[src/rtl/fx_mul_pkg.sv]
// Shared constants and elaboration helpers for the fixed-point multiplier pipeline.
// Testbenches import this package so they use the same latency figure as the RTL.
package fx_mul_pkg;

    localparam logic RND_TRUNC     = 1'b0;
    localparam logic RND_HALF_AWAY = 1'b1;

    function automatic int clog2(input int n);
        int r;
        r = 0;
        for (int i = 0; i < 31; i++) begin
            if ((1 << i) < n) r = i + 1;
        end
        return r;
    endfunction

    // Number of terms left after l pairwise reduction levels.
    function automatic int tree_terms(input int n, input int l);
        int c;
        c = n;
        for (int i = 0; i < l; i++) c = (c + 1) / 2;
        return c;
    endfunction

    function automatic int lat_cycles(input int data_w);
        return clog2(data_w) + 4;
    endfunction

endpackage

[src/rtl/fx_mul_reduce_tree.sv]
// Registered pairwise adder tree, one level per stage, with a valid/sideband
// shift register running alongside so control stays aligned with the sum.
module fx_mul_reduce_tree
    import fx_mul_pkg::*;
#(
    parameter int N_TERMS = 17,
    parameter int TERM_W  = 34,
    parameter int SIDE_W  = 3
) (
    input  logic                      clk,
    input  logic                      rst_n,
    input  logic                      en,
    input  logic                      in_valid,
    input  logic [SIDE_W-1:0]         in_side,
    input  logic [N_TERMS*TERM_W-1:0] in_terms,
    output logic                      out_valid,
    output logic [SIDE_W-1:0]         out_side,
    output logic [TERM_W-1:0]         out_sum,
    output logic                      busy
);

    localparam int LVL = clog2(N_TERMS);

    logic [LVL-1:0]    vld_d, vld_q;
    logic [SIDE_W-1:0] side_d [LVL];
    logic [SIDE_W-1:0] side_q [LVL];

    for (genvar l = 0; l < LVL; l++) begin : g_lvl
        localparam int N_IN  = tree_terms(N_TERMS, l);
        localparam int N_OUT = tree_terms(N_TERMS, l + 1);

        logic [N_IN*TERM_W-1:0]    in_w;
        logic [2*N_OUT*TERM_W-1:0] in_pad;
        logic [N_OUT*TERM_W-1:0]   sum_d, sum_q;

        if (l == 0) begin : g_first
            assign in_w = in_terms;
        end else begin : g_next
            assign in_w = g_lvl[l-1].sum_q;
        end

        // An odd leftover term is paired with zero, so it passes through registered.
        assign in_pad = (2*N_OUT*TERM_W)'(in_w);

        always_comb begin
            sum_d = sum_q;
            if (en) begin
                for (int j = 0; j < N_OUT; j++) begin
                    sum_d[j*TERM_W +: TERM_W] = in_pad[2*j*TERM_W +: TERM_W]
                                              + in_pad[(2*j+1)*TERM_W +: TERM_W];
                end
            end
        end

        always_ff @(posedge clk or negedge rst_n) begin
            if (!rst_n) sum_q <= '0;
            else        sum_q <= sum_d;
        end
    end

    always_comb begin
        vld_d = vld_q;
        for (int i = 0; i < LVL; i++) side_d[i] = side_q[i];
        if (en) begin
            vld_d[0]  = in_valid;
            side_d[0] = in_side;
            for (int i = 1; i < LVL; i++) begin
                vld_d[i]  = vld_q[i-1];
                side_d[i] = side_q[i-1];
            end
        end
    end

    always_ff @(posedge clk or negedge rst_n) begin
        if (!rst_n) begin
            vld_q <= '0;
            for (int i = 0; i < LVL; i++) side_q[i] <= '0;
        end else begin
            vld_q <= vld_d;
            for (int i = 0; i < LVL; i++) side_q[i] <= side_d[i];
        end
    end

    assign out_valid = vld_q[LVL-1];
    assign out_side  = side_q[LVL-1];
    assign out_sum   = g_lvl[LVL-1].sum_q;
    assign busy      = |vld_q;

endmodule

[src/rtl/fx_mul_pipe.sv]
// Fully pipelined signed fixed-point multiplier: sign/magnitude split, shift-and-add
// tree, then rescale by 2^-FRAC_W with optional rounding and saturation.
module fx_mul_pipe
    import fx_mul_pkg::*;
#(
    parameter int DATA_W = 17,
    parameter int FRAC_W = 16,
    parameter int OUT_W  = 32
) (
    input  logic              clk,
    input  logic              rst_n,
    input  logic              en,
    input  logic              in_valid,
    input  logic [DATA_W-1:0] a,
    input  logic [DATA_W-1:0] b,
    input  logic              round_mode,
    input  logic              sat_en,
    output logic              out_valid,
    output logic [OUT_W-1:0]  data_out,
    output logic              overflow,
    output logic              busy
);

    // No backpressure: a beat moves on valid && en; en = 0 freezes every stage.
    localparam int PW = 2 * DATA_W;
    localparam int MW = PW + 1;
    localparam logic [MW-1:0] LIM_NEG = MW'(1) << (OUT_W - 1);
    localparam logic [MW-1:0] LIM_POS = LIM_NEG - MW'(1);
    localparam logic [MW-1:0] RND_ADD = MW'(1) << (FRAC_W - 1);

    logic [DATA_W-1:0]    s0_a_d, s0_a_q, s0_b_d, s0_b_q;
    logic                 s0_sign_d, s0_sign_q, s0_rnd_d, s0_rnd_q;
    logic                 s0_sat_d, s0_sat_q, s0_vld_d, s0_vld_q;
    logic [DATA_W*PW-1:0] s1_pp_d, s1_pp_q;
    logic [2:0]           s1_side_d, s1_side_q;
    logic                 s1_vld_d, s1_vld_q;
    logic                 tree_vld, tree_busy;
    logic [2:0]           tree_side;
    logic [PW-1:0]        tree_sum;
    logic [MW-1:0]        sum_r, s3_mag_d, s3_mag_q;
    logic                 s3_sign_d, s3_sign_q, s3_sat_d, s3_sat_q;
    logic                 s3_ovf_d, s3_ovf_q, s3_vld_d, s3_vld_q;
    logic [OUT_W-1:0]     res, data_out_d, data_out_q;
    logic                 out_valid_d, out_valid_q, overflow_d, overflow_q;

    always_comb begin
        s0_a_d    = s0_a_q;
        s0_b_d    = s0_b_q;
        s0_sign_d = s0_sign_q;
        s0_rnd_d  = s0_rnd_q;
        s0_sat_d  = s0_sat_q;
        s0_vld_d  = s0_vld_q;
        s1_pp_d   = s1_pp_q;
        s1_side_d = s1_side_q;
        s1_vld_d  = s1_vld_q;
        if (en) begin
            s0_a_d    = a[DATA_W-1] ? (~a + DATA_W'(1)) : a;
            s0_b_d    = b[DATA_W-1] ? (~b + DATA_W'(1)) : b;
            s0_sign_d = a[DATA_W-1] ^ b[DATA_W-1];
            s0_rnd_d  = round_mode;
            s0_sat_d  = sat_en;
            s0_vld_d  = in_valid;
            for (int i = 0; i < DATA_W; i++) begin
                s1_pp_d[i*PW +: PW] = s0_b_q[i] ? (PW'(s0_a_q) << i) : '0;
            end
            s1_side_d = {s0_sign_q, s0_rnd_q, s0_sat_q};
            s1_vld_d  = s0_vld_q;
        end
    end

    fx_mul_reduce_tree #(
        .N_TERMS (DATA_W),
        .TERM_W  (PW),
        .SIDE_W  (3)
    ) u_tree (
        .clk       (clk),
        .rst_n     (rst_n),
        .en        (en),
        .in_valid  (s1_vld_q),
        .in_side   (s1_side_q),
        .in_terms  (s1_pp_q),
        .out_valid (tree_vld),
        .out_side  (tree_side),
        .out_sum   (tree_sum),
        .busy      (tree_busy)
    );

    // Rescale: one extra bit keeps the rounding increment from wrapping.
    assign sum_r = MW'(tree_sum) + (tree_side[1] ? RND_ADD : '0);

    always_comb begin
        s3_mag_d  = s3_mag_q;
        s3_sign_d = s3_sign_q;
        s3_sat_d  = s3_sat_q;
        s3_ovf_d  = s3_ovf_q;
        s3_vld_d  = s3_vld_q;
        if (en) begin
            s3_mag_d  = sum_r >> FRAC_W;
            s3_sign_d = tree_side[2];
            s3_sat_d  = tree_side[0];
            s3_ovf_d  = tree_side[2] ? (s3_mag_d > LIM_NEG) : (s3_mag_d > LIM_POS);
            s3_vld_d  = tree_vld;
        end
    end

    always_comb begin
        res = s3_sign_q ? (~s3_mag_q[OUT_W-1:0] + OUT_W'(1)) : s3_mag_q[OUT_W-1:0];
        if (s3_mag_q == '0) res = '0;
        if (s3_ovf_q && s3_sat_q) res = s3_sign_q ? OUT_W'(LIM_NEG) : OUT_W'(LIM_POS);
    end

    // Bubbles clear out_valid but leave the last result on data_out.
    always_comb begin
        out_valid_d = en ? s3_vld_q : out_valid_q;
        data_out_d  = (en && s3_vld_q) ? res : data_out_q;
        overflow_d  = (en && s3_vld_q) ? s3_ovf_q : overflow_q;
    end

    always_ff @(posedge clk or negedge rst_n) begin
        if (!rst_n) begin
            s0_a_q      <= '0;
            s0_b_q      <= '0;
            s0_sign_q   <= 1'b0;
            s0_rnd_q    <= 1'b0;
            s0_sat_q    <= 1'b0;
            s0_vld_q    <= 1'b0;
            s1_pp_q     <= '0;
            s1_side_q   <= '0;
            s1_vld_q    <= 1'b0;
            s3_mag_q    <= '0;
            s3_sign_q   <= 1'b0;
            s3_sat_q    <= 1'b0;
            s3_ovf_q    <= 1'b0;
            s3_vld_q    <= 1'b0;
            out_valid_q <= 1'b0;
            data_out_q  <= '0;
            overflow_q  <= 1'b0;
        end else begin
            s0_a_q      <= s0_a_d;
            s0_b_q      <= s0_b_d;
            s0_sign_q   <= s0_sign_d;
            s0_rnd_q    <= s0_rnd_d;
            s0_sat_q    <= s0_sat_d;
            s0_vld_q    <= s0_vld_d;
            s1_pp_q     <= s1_pp_d;
            s1_side_q   <= s1_side_d;
            s1_vld_q    <= s1_vld_d;
            s3_mag_q    <= s3_mag_d;
            s3_sign_q   <= s3_sign_d;
            s3_sat_q    <= s3_sat_d;
            s3_ovf_q    <= s3_ovf_d;
            s3_vld_q    <= s3_vld_d;
            out_valid_q <= out_valid_d;
            data_out_q  <= data_out_d;
            overflow_q  <= overflow_d;
        end
    end

    assign out_valid = out_valid_q;
    assign data_out  = data_out_q;
    assign overflow  = overflow_q;
    assign busy      = in_valid | s0_vld_q | s1_vld_q | tree_busy | s3_vld_q;

endmodule

[config.mk]
export PLATFORM = asap7
export DESIGN_NAME = fx_mul_pipe
export DESIGN_NICKNAME = d
export VERILOG_FILES = /design/src/rtl/fx_mul_pkg.sv /design/src/rtl/fx_mul_reduce_tree.sv /design/src/rtl/fx_mul_pipe.sv
export SDC_FILE = /design/constraint.sdc
export NUM_CORES = 2
export LEC_CHECK = 0
export BUFFER_PORTS_ARGS = -buffer_cell BUFx4_ASAP7_75t_R
export CORE_MARGIN = 1
export CORE_UTILIZATION = 50
export CORNER = TC
export CTS_BUF_LIST = BUFx4_ASAP7_75t_R
export DETAILED_ROUTE_END_ITERATION = 7
export PLACE_DENSITY = 0.71
export SLEW_MARGIN = 40
export SYNTH_ARGS = -nofsm -noshare
export SYNTH_HDL_FRONTEND = slang
export SYNTH_SLANG_ARGS = --single-unit
[constraint.sdc]
# times in ps, capacitances in fF
create_clock -name clk -period 620 [get_ports clk]
set_input_delay 62 -clock clk [delete_from_list [all_inputs] [get_ports clk]]
set_output_delay 62 -clock clk [all_outputs]
set_load 5 [all_outputs]
==> results.toml <==
[floorplan]
rows = 139
die_area_sq_um = 1590
fp.dieW_um = 39.8
start_util = 0.505
die_y_um = 39.8
pin_count = 75
core_sq_um = 1420

[global_route]
grt_pass1_wl_um = 20800
grt_pass1_vias = 40500
grt_max_degree = 131
track_usage = 0.0994
overflow = 0

[setup_path]
worstSetupPathType = "reg2reg"
cp_max_fo = 5
crit_required_ps = 723
ff2ff_path_depth = 8
timing.rr.start = "u_tree.out_sum[18]"
worstPathArrival_ps = 584
cp-start-kind = "flip-flop"
r2r_setup_slack_ps = 139
worst_r2r_endpoint = "s3_mag_q[17]"
endpoint_kind = "flip-flop"

[min_path]
hp-class = "in2reg"
min_delay_worst_endpoint = "u_tree.g_lvl[1].sum_q[10]"
hold_depth = 5
min-delay-start = "en"

[pwr]
leakage_nw = 527
p_per_area_nw_per_um2 = 9320
vdd_drop_max_mv = 4.10

[clocking]
cts_tree = "built"
htree_levels = 4
path_clk_slew_ps = 18
cts_sinks = 770
clock_path_buffers = 3
clock_latency_ps = 126
cts-root-buf = "BUFx4"
cts_buffers = 140

[timing]
hold_viol = 0
slew_violations = 0
finalClockSkew_ps = 9.67
tightest_slew_ps = 227
max_slew_margin = 0.290
clock.fmax_mhz = 2080
finalCritPeriodShare = 0.776
finalCriticalPeriod_ps = 481
finalSetupTns_ps = 0
rsz0062_at_grt = "false"
finalSetupViolCount = 0

[placed_design]
globalplace.congestion = 0.570
placed_cell_area_sq_um = 755
portBuffers = 72
dp_hpwl_um = 9320

[yosys]
syn_area_sq_um = 715
synth.area.top_cells = "DFFASRHQNx1, OA21x2, XOR2x2"
synthesis.instances = 4780
synth_flop_cell = "DFFASRHQNx1"
synth_top_cell_area_share = 0.408
yosys_warnings = 1
async_reset_ff_frac = 1.00
syn_area_per_cell_sq_um = 0.150
yosys.area.top_type = "DFFASRHQNx1"
synthDistinctLibCells = 39
ys_ff_latch = 770
ys_seq_area_frac = 0.408

[routing]
wl_m2_um = 5230
drt_iter0_drc = 1013
drtAntennaViolNets = 0
wl_per_cell_um = 2.14
drcViolationCount = 0
routed-wl-m4_um = 1160
dr.pass1.iters = 4
drt_wl_total_um = 13000
top_layer_used = "M6"
num_vias = 45200
vias_per_cell = 7.42
wl_m3_um = 6400

[final_layout]
antenna_cells = 0
fill_cells = 7191
nets = 5705
fin_area_sq_um = 790
drive_above_1_share = 0.387
multi_input_area_sq_um = 391
regArea_sq_um = 292
area_delta_synth_final_pct = 10.5

[run_status]
status = "finished clean"

[flow_run]
maxCapViolCount = 0
==> power breakdown <==
group	leakage (nW)	total (mW)	internal (mW)	switching, mW
combinational	367	3.85	2.26	1.59
clock	25.4	1.11	0.579	0.535
sequential	135	2.40	1.80	0.596
total	527	7.36	4.64	2.72
==> Yosys cell counts, types with 16 or more instances <==
cell and number:
AOI21x1 68, BUFx2 325, OA21x2 453, OR3x1 377, AND4x1 27, INVx1 203, AND2x2 147, OR2x2 179
NOR2x1 110, OAI21x1 340, OA22x2 33, OR4x1 28, OA211x2 67, NAND3x1 16, XNOR2x2 265, MAJx2 246
AOI211x1 21, DFFASRHQNx1 770, XOR2x2 277, AO21x1 159, NAND2x1 485, AND3x1 72
==> final cells by class <==
| cell class | instances | share of cell area |
|---|---|---|
| multi-input cells | 3480 | 0.494 |
| well taps | 348 | 0.0128 |
| inverters | 203 | 0.0113 |
| clock inverters | 29 | 0.00227 |
| tie cells | 771 | 0.0427 |
| clock buffers | 199 | 0.0257 |
| flip-flops and latches | 770 | 0.369 |
| repair buffers | 286 | 0.0414 |
==> how the worst max path moves through the flow <==
| stage | cells after the start | from | to | slack [ps] |
|---|---|---|---|---|
| after floorplan | 8 | u_tree.out_sum[18] | s3_mag_q[17] | 169 |
| after global placement | 8 | u_tree.out_sum[18] | s3_mag_q[17] | 151 |
| after detailed placement | 8 | u_tree.out_sum[18] | s3_mag_q[17] | 147 |
| after CTS | 8 | u_tree.out_sum[18] | s3_mag_q[17] | 140 |
| after global routing | 8 | u_tree.out_sum[18] | s3_mag_q[17] | 125 |
| final | 8 | u_tree.out_sum[18] | s3_mag_q[17] | 139 |
==> cells by family after synthesis <==
family / after synthesis / share of synthesized area
buf+inv: 528 / 0.0456
flops: 770 / 0.408
fa+ha+maj: 259 / 0.0489
compound gates: 1223 / 0.194
simple gates: 1456 / 0.182
xor+xnor: 542 / 0.122
other cells: 2 / 0.000122
==> flip-flops by register name (all words and copies together) (netlist names), 2 cells and up <==
| signal | flops |
|---|---|
| u_tree.g_lvl.sum_q | 366 |
| s1_pp_q | 288 |
| data_out | 20 |
| s3_mag_q | 19 |
| u_tree.out_sum | 19 |
| s0_a_q | 17 |
| s0_b_q | 17 |
| u_tree.side_q | 8 |
| u_tree.vld_q | 5 |
| s1_side_q | 2 |
| u_tree.out_side | 2 |
==> cell usage in the layout, fill, tap and decap left out, types with 20 or more instances in the layout <==
master | Yosys | routed
DFFASRHQNx1 | 770 | 770
TIEHIx1 | 1 | 770
NAND2x1 | 485 | 485
OA21x2 | 453 | 453
OR3x1 | 377 | 377
OAI21x1 | 340 | 340
XOR2x2 | 277 | 277
BUFx4 | 0 | 269
XNOR2x2 | 265 | 265
MAJx2 | 246 | 246
INVx1 | 203 | 202
OR2x2 | 179 | 179
AO21x1 | 159 | 159
AND2x2 | 147 | 147
NOR2x1 | 110 | 110
BUFx2 | 325 | 105
AND3x1 | 72 | 72
AOI21x1 | 68 | 68
OA211x2 | 67 | 67
BUFx6f | 0 | 42
OA22x2 | 33 | 33
OR4x1 | 28 | 28
AND4x1 | 27 | 27
BUFx3 | 0 | 25
INVx2 | 0 | 24
AOI211x1 | 21 | 21
BUFx4f | 0 | 20
==> per-layer routing <==
layer / vias up / global-route usage
M1: 17200 / -
M2: 25800 / 0.255
M3: 1946 / 0.196
M4: 220 / 0.0197
M5: 4 / 0.0185
M6: 0 / 0
M7: - / 0
==> repair_timing <==
item	4_1_cts	5_1_grt
hold endpoints to repair	173	1
hold buffers	105	1
setup buffers	0	0
==> worst max-delay path, stage by stage, from the launching register on <==
cell	delay (ps)
DFFASRHQNx1	73
OR5x1	65
OR3x1	47
OR4x1	54
OR3x1	44
OR5x1	69
OR4x1	49
XOR2x2	37
AO21x1	18
==> metrics by stage <==
stage | total power, mW | setup slack [ps] | utilization | cells | hold WS, ps
after global placement | 6.20 | 151 | 0.528 | 5688 | 55.9
after detailed placement | 6.26 | 147 | 0.533 | 5733 | 56.5
final | 7.36 | 139 | 0.558 | 6086 | 17.5
after floorplan | 5.81 | 169 | - | 5549 | 40.8
after global routing | 7.64 | 125 | 0.558 | 6086 | 2.44
after CTS | 7.37 | 140 | 0.554 | 6066 | 1.14
No activity file was read; power rests on OpenSTA's default activity.
